File: src/rtl/stream_demux2.sv
// stream_demux2 - 1-to-2 streaming demultiplexer with valid/ready handshakes.
//
// The block splits one producer stream between two consumers. Each input beat
// goes to output 0 or output 1. For a multi-beat packet, the route is locked
// from the first beat until the beat that carries in_last_i. Each output has a
// one-entry register slot. That slot can be refilled in the same cycle that it
// drains, so a consumer that is always ready sees one beat per cycle.
//
// Optional feature macro: STREAM_DEMUX2_STATS_EN
//   defined   : cnt0_o / cnt1_o count completed out0 / out1 handshakes (wrapping)
//   undefined : cnt0_o / cnt1_o are tied to 0 and no counter logic exists
//
// State table:
//   state | meaning
//   IDLE  | no packet in progress; the route comes from in_sel_i
//   LOCK0 | mid-packet, every beat goes to out0, in_sel_i ignored
//   LOCK1 | mid-packet, every beat goes to out1, in_sel_i ignored
//
// Ports:
//   clk_i, reset_n_i                 clock, async active-low reset
//   in_valid_i/in_ready_o            input handshake
//   in_data_i, in_sel_i, in_last_i   beat payload, route select, end-of-packet
//   outK_valid_o/outK_ready_i        output handshake, K = 0,1
//   outK_data_o, outK_last_o         slot contents
//   busy_o                           a packet is locked (state != IDLE)
//   cnt0_o, cnt1_o                   per-output handshake counters

module stream_demux2 #(
    parameter int WIDTH = 8,
    parameter int CNT_W = 16
) (
    input  logic             clk_i,
    input  logic             reset_n_i,
    input  logic             in_valid_i,
    output logic             in_ready_o,
    input  logic [WIDTH-1:0] in_data_i,
    input  logic             in_sel_i,
    input  logic             in_last_i,
    output logic             out0_valid_o,
    input  logic             out0_ready_i,
    output logic [WIDTH-1:0] out0_data_o,
    output logic             out0_last_o,
    output logic             out1_valid_o,
    input  logic             out1_ready_i,
    output logic [WIDTH-1:0] out1_data_o,
    output logic             out1_last_o,
    output logic             busy_o,
    output logic [CNT_W-1:0] cnt0_o,
    output logic [CNT_W-1:0] cnt1_o
);

    typedef enum logic [1:0] {
        IDLE  = 2'd0,
        LOCK0 = 2'd1,
        LOCK1 = 2'd2
    } state_t;

    state_t           state_q, state_d;
    logic             slot0_valid_q, slot0_valid_d;
    logic [WIDTH-1:0] slot0_data_q, slot0_data_d;
    logic             slot0_last_q, slot0_last_d;
    logic             slot1_valid_q, slot1_valid_d;
    logic [WIDTH-1:0] slot1_data_q, slot1_data_d;
    logic             slot1_last_q, slot1_last_d;

    logic target;
    logic accept;
    logic hs0;
    logic hs1;

    always_comb begin
        target = in_sel_i;
        if (state_q == LOCK0) target = 1'b0;
        if (state_q == LOCK1) target = 1'b1;
    end

    // A slot can take a new beat when it is empty or is being drained in the
    // same cycle. This gives a combinational path from outK_ready_i to in_ready_o.
    assign in_ready_o = target ? (!slot1_valid_q || out1_ready_i)
                               : (!slot0_valid_q || out0_ready_i);
    assign accept     = in_valid_i && in_ready_o;
    assign hs0        = slot0_valid_q && out0_ready_i;
    assign hs1        = slot1_valid_q && out1_ready_i;

    always_comb begin
        state_d       = state_q;
        slot0_valid_d = slot0_valid_q;
        slot0_data_d  = slot0_data_q;
        slot0_last_d  = slot0_last_q;
        slot1_valid_d = slot1_valid_q;
        slot1_data_d  = slot1_data_q;
        slot1_last_d  = slot1_last_q;

        if (accept) begin
            if (state_q == IDLE) begin
                if (!in_last_i) state_d = in_sel_i ? LOCK1 : LOCK0;
            end else if (in_last_i) begin
                state_d = IDLE;
            end
        end

        // The drain is applied first. A load in the same cycle then overrides
        // it, so valid stays high and the new beat replaces the old one.
        if (hs0) slot0_valid_d = 1'b0;
        if (hs1) slot1_valid_d = 1'b0;
        if (accept && !target) begin
            slot0_valid_d = 1'b1;
            slot0_data_d  = in_data_i;
            slot0_last_d  = in_last_i;
        end
        if (accept && target) begin
            slot1_valid_d = 1'b1;
            slot1_data_d  = in_data_i;
            slot1_last_d  = in_last_i;
        end
    end

    always_ff @(posedge clk_i or negedge reset_n_i) begin
        if (!reset_n_i) begin
            state_q       <= IDLE;
            slot0_valid_q <= 1'b0;
            slot0_data_q  <= '0;
            slot0_last_q  <= 1'b0;
            slot1_valid_q <= 1'b0;
            slot1_data_q  <= '0;
            slot1_last_q  <= 1'b0;
        end else begin
            state_q       <= state_d;
            slot0_valid_q <= slot0_valid_d;
            slot0_data_q  <= slot0_data_d;
            slot0_last_q  <= slot0_last_d;
            slot1_valid_q <= slot1_valid_d;
            slot1_data_q  <= slot1_data_d;
            slot1_last_q  <= slot1_last_d;
        end
    end

    assign out0_valid_o = slot0_valid_q;
    assign out0_data_o  = slot0_data_q;
    assign out0_last_o  = slot0_last_q;
    assign out1_valid_o = slot1_valid_q;
    assign out1_data_o  = slot1_data_q;
    assign out1_last_o  = slot1_last_q;
    assign busy_o       = (state_q != IDLE);

`ifdef STREAM_DEMUX2_STATS_EN
    logic [CNT_W-1:0] cnt0_q, cnt0_d;
    logic [CNT_W-1:0] cnt1_q, cnt1_d;

    // The counters wrap naturally at 2^CNT_W.
    always_comb begin
        cnt0_d = cnt0_q + CNT_W'(hs0);
        cnt1_d = cnt1_q + CNT_W'(hs1);
    end

    always_ff @(posedge clk_i or negedge reset_n_i) begin
        if (!reset_n_i) begin
            cnt0_q <= '0;
            cnt1_q <= '0;
        end else begin
            cnt0_q <= cnt0_d;
            cnt1_q <= cnt1_d;
        end
    end

    assign cnt0_o = cnt0_q;
    assign cnt1_o = cnt1_q;
`else
    assign cnt0_o = '0;
    assign cnt1_o = '0;
`endif

endmodule

File: config.mk
export PLATFORM = asap7
export DESIGN_NAME = stream_demux2
export DESIGN_NICKNAME = d
export VERILOG_FILES = /design/src/rtl/stream_demux2.sv
export SDC_FILE = /design/constraint.sdc
export NUM_CORES = 1
export LEC_CHECK = 0
export BUFFER_PORTS_ARGS = -buffer_cell BUFx2_ASAP7_75t_R
export CORE_MARGIN = 1
export CORE_UTILIZATION = 48
export CORNER = TC
export DETAILED_ROUTE_END_ITERATION = 12
export HOLD_SLACK_MARGIN = 10.0
export PLACE_DENSITY_LB_ADDON = 0.3
export SLEW_MARGIN = 30
export SYNTH_ARGS = -nofsm -noshare
export SYNTH_HDL_FRONTEND = slang
export SYNTH_SLANG_ARGS = --single-unit
File: constraint.sdc
# times in ps, capacitances in fF
create_clock -name clk_i -period 297 [get_ports clk_i]
set_input_delay 59.4 -clock clk_i [delete_from_list [all_inputs] [get_ports clk_i]]
set_output_delay 59.4 -clock clk_i [all_outputs]
set_load 2 [all_outputs]
==> flow_summary.ini, run 1 <==
[logic_synthesis]
async_flop_share = 1.00
ys_ff_latch = 22
synth_cells = 150
syn_area_um2 = 19.0
ys_types = 28
seq_area_frac_synth = 0.438
yosysWarnings = 1
syn_area_per_cell_um2 = 0.127
synth_flop_cell = DFFASRHQNx1

[worst_setup_path]
cp_slowest_cell = DFFASRHQNx1
cp.arrival_ps = 222
worstSetupStartpointType = flip-flop
max_stage_delay_ps = 78
worstSetupPathType = flip-flop to output pin
path_cells = INVx4, MAJx2, NOR2x1, AO21x1, BUFx2
end_kind = output pin
cp_top_family = flip-flops
cp.depth = 5
reg2reg_depth = 4
required_ps = 238
crit_buf_inv = 2
crit_path_max_fanout = 3

[clock_network]
cts-resized-gates = 0
clkTransAtPathRegs_ps = 35
htree_levels = 1
cts_buffer_depth = 2
cts_tree = built
insertion_delay_ps = 47
cts.sinks = 22
holdBufCountCts = 0
cts-buffers-inserted = 3
ctsRootBufferMaster = BUFx2

[timing]
rsz0062_at_grt = false
tightestPinTransition_ps = 97.7
finClkSkew_ps = 3.68
fin_crit_sh = 0.948
final-hold-violation-count = 0
min_period_ps = 282
max_slew_margin = 0.695
max_freq_mhz = 3550
tns_ps = 0
report.final.slew_viol_count = 0
setup_viol = 0

[grt]
grt_remaining_overflow = 0
grt_pass1_wl_um = 566
grt_usage = 0.0658
grt_pass1_vias = 1282
grt_start_max_net_pins = 23

[route]
postRouteAntennaNets = 0
drc = 0
drtPass1Iterations = 2
routed_via_density = 5.34
vias = 1350
wl_per_cell_um = 1.46
dr.first_iter.drc_count = 43
totalWireLength_um = 369

[floorplan]
rows = 23
die_w_um = 8.30
core_area_um2 = 38.9
die_area_um2 = 68.9
ios = 69
start_util = 0.489
die_h_um = 8.30

[finish]
antenna_cells = 0
areaGrowthSynthToFinish_pct = 19.7
fillCellCount = 234
multi_input_area_um2 = 6.49
area.sequential_um2 = 8.34
nets = 224
drive_gt1_frac = 0.343

[power_and_ir_drop]
total_power_uw = 436
power_per_cell_area_nw_per_um2 = 19100
power.leakage_nw = 13.4
irDropWorstVdd_mv = 4.37

[place]
finalWeightedCongestion = 0.500
port_buffers = 36
hpwl_um = 303

[run]
max_cap_viol_count = 0

[min_path]
worstHoldPathType = input port to asynchronous set/reset pin

[status]
status = finished clean
timing repair:
| action | in CTS | in global routing |
|---|---|---|
| hold endpoints to repair | 0 | 0 |
| setup buffers | 1 | 0 |
| setup endpoints to repair | 1 | 0 |
layout make-up:
cell class              count  area share
flip-flops and latches     22       0.366
well taps                  46      0.0589
inverters                  25      0.0505
repair buffers             39       0.127
multi-input cells          64       0.285
tie cells                  54       0.104
clock buffers               3     0.00960
kinds of logic (layout without fill, tap and decap cells):
logic type / after synthesis / after routing / synth area share
flops: 22 / 22 / 0.438
fa+ha+maj: 2 / 2 / 0.0138
xor+xnor: 1 / 1 / 0.00842
compound gates: 25 / 25 / 0.133
simple gates: 36 / 36 / 0.185
other cells: 2 / 54 / 0.00459
buf+inv: 62 / 67 / 0.217
cells in the final DEF, fill, tap and decap left out, types with 2 or more instances in the layout:
cell type and n:
AND3x1 19, AO21x1 4, AO21x2 17, BUFx2 39
BUFx3 3, DFFASRHQNx1 22, INVx1 23, MAJx2 2
NAND2x2 3, NOR2x1 3, OAI21x1 3, OR3x1 3
TIEHIx1 22, TIELOx1 32
final timing paths:
| path | slack (ps) | to | from |
|---|---|---|---|
| setup / recovery | 15 | in_ready_o | state_q[1]$_DFFE_PN0P_ |
| hold / removal | 19 | out1_data_o[2]$_DFFE_PN0P_ | reset_n_i |
| setup reg to reg | 58 | out0_data_o[0]$_DFFE_PN0P_ | state_q[1]$_DFFE_PN0P_ |
| hold reg to reg | 69 | out1_data_o[6]$_DFFE_PN0P_ | out1_data_o[6]$_DFFE_PN0P_ |
| max in group asynchronous | 253 | out0_data_o[5]$_DFFE_PN0P_ | reset_n_i |
| min in group clk_i | 39 | out0_valid_o$_DFFE_PN0P_ | in_valid_i |
power breakdown:
group          leakage, nW  internal (mW)  switching [mW]
clock                0.205         0.0106          0.0251
combinational         9.47          0.113           0.129
sequential            3.72          0.142          0.0168
layer usage:
layer | routed length (um) | global-route usage
M5 | 31 | 0.0352
M3 | 168 | 0.126
M7 | 0 | 0
M4 | 47 | 0.0335
M6 | 0 | 0
M2 | 121 | 0.131
flip-flops by register name, summed over array words and instances, names as in the netlist:
signal,cells
out0_data_o,8
out1_last_o,1
out1_data_o,8
out0_valid_o,1
out0_last_o,1
out1_valid_o,1
state_q,2
through the flow:
| step | setup WS [ps] | hold slack (ps) | util | area (um2) | cells |
|---|---|---|---|---|---|
| 2_1_floorplan | 56.6 | 38.2 | - | 21.3 | 202 |
| 3_3_place_gp | 50.9 | 71.7 | 0.578 | 22.5 | 249 |
| 6_report | 15.5 | 19.4 | 0.586 | 22.8 | 253 |
| 4_1_cts | 15.0 | 20.1 | 0.586 | 22.8 | 253 |
| 5_1_grt | 8.08 | 18.1 | 0.586 | 22.8 | 253 |
| 3_5_place_dp | 49.6 | 71.0 | 0.578 | 22.5 | 249 |
cells in the mapped netlist (2+ instances only):
library cell,n,share of area
BUFx6f,3,0.023
OAI21x1,3,0.018
NOR2x1,3,0.014
DFFASRHQNx1,22,0.44
AO21x1,4,0.018
MAJx2,2,0.014
NAND2x2,3,0.023
BUFx2,32,0.12
INVx1,23,0.053
AO21x2,17,0.091
AND3x1,19,0.087
OR3x1,3,0.014
(Power assumes the default switching activity.)
==> run 2, diff against run 1 <==
--- a/config.mk
+++ b/config.mk
@@ -7,7 +7,7 @@
 export LEC_CHECK = 0
 export BUFFER_PORTS_ARGS = -buffer_cell BUFx2_ASAP7_75t_R
 export CORE_MARGIN = 1
-export CORE_UTILIZATION = 48
+export CORE_UTILIZATION = 30
 export CORNER = TC
 export DETAILED_ROUTE_END_ITERATION = 12
 export HOLD_SLACK_MARGIN = 10.0
==> flow_summary.ini, run 2 (synthesized netlist as in run 1, its figures left out) <==
[place]
port_buffers = 36
postPlaceCellArea_um2 = 22.8
finalWeightedCongestion = 0.512
pre_cts_ws_ps = 48.5
hpwl_um = 305

[status]
status = finished clean

[route]
drc = 0
wl_m2_um = 138
postRouteAntennaNets = 0
dr.first_iter.drc_count = 16
drtPass1Iterations = 3
totalWireLength_um = 369
wl_m4_um = 56
routed_via_density = 4.95
vias = 1313
m3WireLength_um = 146
wl_per_cell_um = 1.39

[grt]
grt_pass1_wl_um = 584
grt_usage = 0.0459
grt_pass1_vias = 1334
grt_start_max_net_pins = 23
grt_remaining_overflow = 0

[clock_network]
htree_levels = 1
cts-buffers-inserted = 3
cts-resized-gates = 0
cts.sinks = 22
insertion_delay_ps = 47
cts_buffer_depth = 2
ctsRootBufferMaster = BUFx2
cts_tree = built
clkTransAtPathRegs_ps = 36

[worst_setup_path]
startpoint = state_q[1]$_DFFE_PN0P_
cp.arrival_ps = 224
rr_endpoint = out0_data_o[2]$_DFFE_PN0P_
cp-endpoint = in_ready_o
worstSetupPathType = flip-flop to output pin
crit_path_max_fanout = 4
end_kind = output pin
worstReg2RegStart = state_q[1]$_DFFE_PN0P_
reg2reg_depth = 4
required_ps = 238
r2r_setup_slack_ps = 57
worstSetupStartpointType = flip-flop

[timing]
min_period_ps = 283
finClkSkew_ps = 3.98
max_slew_margin = 0.693
rsz0062_at_grt = false
max_freq_mhz = 3530
report.final.slew_viol_count = 0
finalWorstSetupSlack_ps = 14.1
tns_ps = 0
setup_viol = 0
fin_crit_sh = 0.953
tightestPinTransition_ps = 98.3
final-hold-violation-count = 0

[finish]
nets = 224
areaGrowthSynthToFinish_pct = 21.5
drive_gt1_frac = 0.343
antenna_cells = 0
multi_input_area_um2 = 6.49
final_cell_mix = BUFx2 (39), TIELOx1 (32), INVx1 (23), DFFASRHQNx1 (22), TIEHIx1 (22)
final_common_cell = BUFx2
stdcell_area_um2 = 23.1
area.sequential_um2 = 8.34
fillCellCount = 358
final_util = 0.372

[min_path]
worstHoldPathType = input port to asynchronous set/reset pin

[power_and_ir_drop]
irDropWorstVdd_mv = 3.19
power_per_cell_area_nw_per_um2 = 18800
power.leakage_nw = 13.4

[floorplan]
die_area_um2 = 99.3
die_h_um = 9.97
die_w_um = 9.97
rows = 29
core_area_um2 = 62.2
start_util = 0.306
ios = 69

[run]
max_cap_viol_count = 0
[run 2: what timing repair did]
| item | 4_1_cts | 5_1_grt |
|---|---|---|
| setup buffers | 1 | 0 |
| hold endpoints to repair | 0 | 0 |
| endpoints found under the setup margin | 1 | 0 |
| hold buffers | 0 | 0 |
[run 2: worst min-delay path by stage]
| stage | from | endpoint | slack [ps] | cells past startpoint |
|---|---|---|---|---|
| 2_1_floorplan | reset_n_i | out0_data_o[0]$_DFFE_PN0P_ | 38 | 0 |
| 3_3_place_gp | out0_data_o[6]$_DFFE_PN0P_ | out0_data_o[6]$_DFFE_PN0P_ | 73 | 2 |
| 3_5_place_dp | out1_data_o[6]$_DFFE_PN0P_ | out1_data_o[6]$_DFFE_PN0P_ | 72 | 2 |
| 4_1_cts | reset_n_i | out1_data_o[7]$_DFFE_PN0P_ | 20 | 1 |
| 5_1_grt | reset_n_i | out1_data_o[7]$_DFFE_PN0P_ | 21 | 1 |
| 6_report | reset_n_i | out1_data_o[7]$_DFFE_PN0P_ | 20 | 1 |
[run 2: critical path, stage by stage (launching register included)]
cell	delay (ps)
DFFASRHQNx1	78
INVx4	13
MAJx2	29
NOR2x1	11
AO21x1	23
BUFx2	22
[run 2: metal layers]
layer	track usage	vias to the layer above	share of wire
M3	0.0774	106	0.40
M4	0.0296	35	0.15
M6	0	0	0
M7	0	-	0
M2	0.100	667	0.37
M5	0.0206	0	0.076
M1	-	505	-
[run 2: per-stage QoR]
stage	power, mW	hold slack [ps]	cells
after floorplan	0.356	38.2	202
after global placement	0.403	72.9	261
after detailed placement	0.403	72.4	261
after CTS	0.440	19.6	265
after global routing	0.455	20.8	265
final	0.435	19.7	265
[run 2: cell type report]
cell class              instances  area share
clock buffers                   3     0.00945
repair buffers                 39       0.125
flip-flops and latches         22       0.360
inverters                      25      0.0498
tie cells                      54       0.102
multi-input cells              64       0.280
well taps                      58      0.0731
[run 2: power by group]
group / leakage [nW] / internal, mW / switching, mW / total (mW)
clock network: 0.205 / 0.0106 / 0.0251 / 0.0357
logic: 9.47 / 0.113 / 0.129 / 0.242
registers: 3.72 / 0.142 / 0.0160 / 0.158
total: 13.4 / 0.265 / 0.170 / 0.435
==> run 3, diff against run 2 <==
--- a/config.mk
+++ b/config.mk
@@ -6,11 +6,14 @@
 export NUM_CORES = 1
 export LEC_CHECK = 0
 export BUFFER_PORTS_ARGS = -buffer_cell BUFx2_ASAP7_75t_R
+export CELL_PAD_IN_SITES_DETAIL_PLACEMENT = 1
+export CELL_PAD_IN_SITES_GLOBAL_PLACEMENT = 2
 export CORE_MARGIN = 1
-export CORE_UTILIZATION = 30
+export CORE_UTILIZATION = 28
 export CORNER = TC
 export DETAILED_ROUTE_END_ITERATION = 12
 export HOLD_SLACK_MARGIN = 10.0
+export MAX_ROUTING_LAYER = M5
 export PLACE_DENSITY_LB_ADDON = 0.3
 export SLEW_MARGIN = 30
 export SYNTH_ARGS = -nofsm -noshare
==> flow_summary.ini, run 3 (synthesized netlist as in run 1, its figures left out) <==
[grt]
grt_usage = 0.0603
grt_start_max_net_pins = 23
grt_pass1_wl_um = 598
grt_remaining_overflow = 0
grt_pass1_vias = 1343

[route]
routed_via_density = 4.79
vias = 1284
top_layer = M5
wl_m2_um = 153
wl_m4_um = 31
drc = 0
wl_per_cell_um = 1.45
m3WireLength_um = 168
totalWireLength_um = 389
postRouteAntennaNets = 0
drtPass1Iterations = 2
dr.first_iter.drc_count = 14

[clock_network]
cts-buffers-inserted = 3
htree_levels = 1
cts_buffer_depth = 2
ctsRootBufferMaster = BUFx2
cts.sinks = 22
cts_tree = built
insertion_delay_ps = 49
cts-resized-gates = 0
clkTransAtPathRegs_ps = 41

[floorplan]
die_h_um = 10.2
die_area_um2 = 105
start_util = 0.286
ios = 69
rows = 30
die_w_um = 10.2
core_area_um2 = 66.5

[worst_setup_path]
cp.arrival_ps = 225
reg2reg_depth = 4
rr_endpoint = out0_data_o[6]$_DFFE_PN0P_
worstSetupStartpointType = flip-flop
r2r_setup_slack_ps = 60
worstSetupPathType = flip-flop to output pin
end_kind = output pin
crit_path_max_fanout = 4
required_ps = 238
startpoint = state_q[1]$_DFFE_PN0P_
worstReg2RegStart = state_q[1]$_DFFE_PN0P_
cp-endpoint = in_ready_o

[timing]
report.final.slew_viol_count = 0
rsz0062_at_grt = false
max_freq_mhz = 3510
fin_crit_sh = 0.958
tightestPinTransition_ps = 99.1
whs_ps = 17.9
max_slew_margin = 0.690
tns_ps = 0
setup_viol = 0
final-hold-violation-count = 0
min_period_ps = 285
finClkSkew_ps = 5.65

[power_and_ir_drop]
power.leakage_nw = 13.5
irDropWorstVdd_mv = 2.73
total_power_uw = 439
power_per_cell_area_nw_per_um2 = 18900

[finish]
drive_gt1_frac = 0.346
areaGrowthSynthToFinish_pct = 22.2
final_common_cell = BUFx2
nets = 224
fillCellCount = 434
final_cell_mix = BUFx2 (39), TIELOx1 (32), INVx1 (23), DFFASRHQNx1 (22), TIEHIx1 (22)
antenna_cells = 0

[place]
hpwl_um = 318
port_buffers = 36
finalWeightedCongestion = 0.561

[status]
status = finished clean

[run]
max_cap_viol_count = 0

[min_path]
worstHoldPathType = input port to asynchronous set/reset pin
==> run 3: layout make-up <==
cell class                      instances  area, um2  share of cell area
Multi-Input combinational cell         64       6.49               0.279
Tie cell                               54       2.36               0.102
Sequential cell                        22       8.34               0.358
Tap cell                               60       1.75              0.0752
Clock inverter                          1     0.0729             0.00313
Clock buffer                            3      0.219             0.00940
Inverter                               25       1.15              0.0495
Timing Repair Buffer                   39       2.89               0.124
==> run 3: metal layers <==
metal | up-vias | global-route usage
M1 | 506 | -
M2 | 658 | 0.103
M3 | 79 | 0.0840
M4 | 41 | 0.0184
M5 | 0 | 0.0234
M6 | 0 | -
M7 | - | -
==> run 3: timing repair <==
| action | 4_1_cts | 5_1_grt |
|---|---|---|
| hold buffers | 0 | 0 |
| hold endpoints to repair | 0 | 0 |
| setup buffers | 1 | 0 |
| setup endpoints to repair | 1 | 0 |
==> run 3: worst min-delay path by stage <==
stage | start | end | cells past startpoint
after floorplan | reset_n_i | out0_data_o[0]$_DFFE_PN0P_ | 0
after global placement | out1_data_o[6]$_DFFE_PN0P_ | out1_data_o[6]$_DFFE_PN0P_ | 2
after detailed placement | out1_data_o[6]$_DFFE_PN0P_ | out1_data_o[6]$_DFFE_PN0P_ | 2
after CTS | reset_n_i | out1_data_o[5]$_DFFE_PN0P_ | 1
after global routing | reset_n_i | out1_data_o[4]$_DFFE_PN0P_ | 1
final | reset_n_i | out1_data_o[5]$_DFFE_PN0P_ | 1
==> run 3: per-stage QoR <==
stage                     utilization  instances  setup WS (ps)  instance area, um2
after floorplan                     -        202           56.6                21.3
after detailed placement        0.344        263           47.7                22.9
after CTS                       0.350        268           9.52                23.3
after global routing            0.350        268          0.239                23.3
after global placement          0.344        263           47.2                22.9
final                           0.350        268           12.4                23.3
==> run 3: worst max-delay path, cell delays in order, from the launching register on <==
cell	delay (ps)
DFFASRHQNx1	78
INVx4	13
MAJx2	29
NOR2x1	11
AO21x1	24
BUFx2	22
==> run 3: power by group <==
group,internal [mW],total [mW],leakage [nW],switching (mW)
logic,0.113,0.242,9.47,0.129
registers,0.142,0.158,3.72,0.0162
clock network,0.0119,0.0392,0.281,0.0273
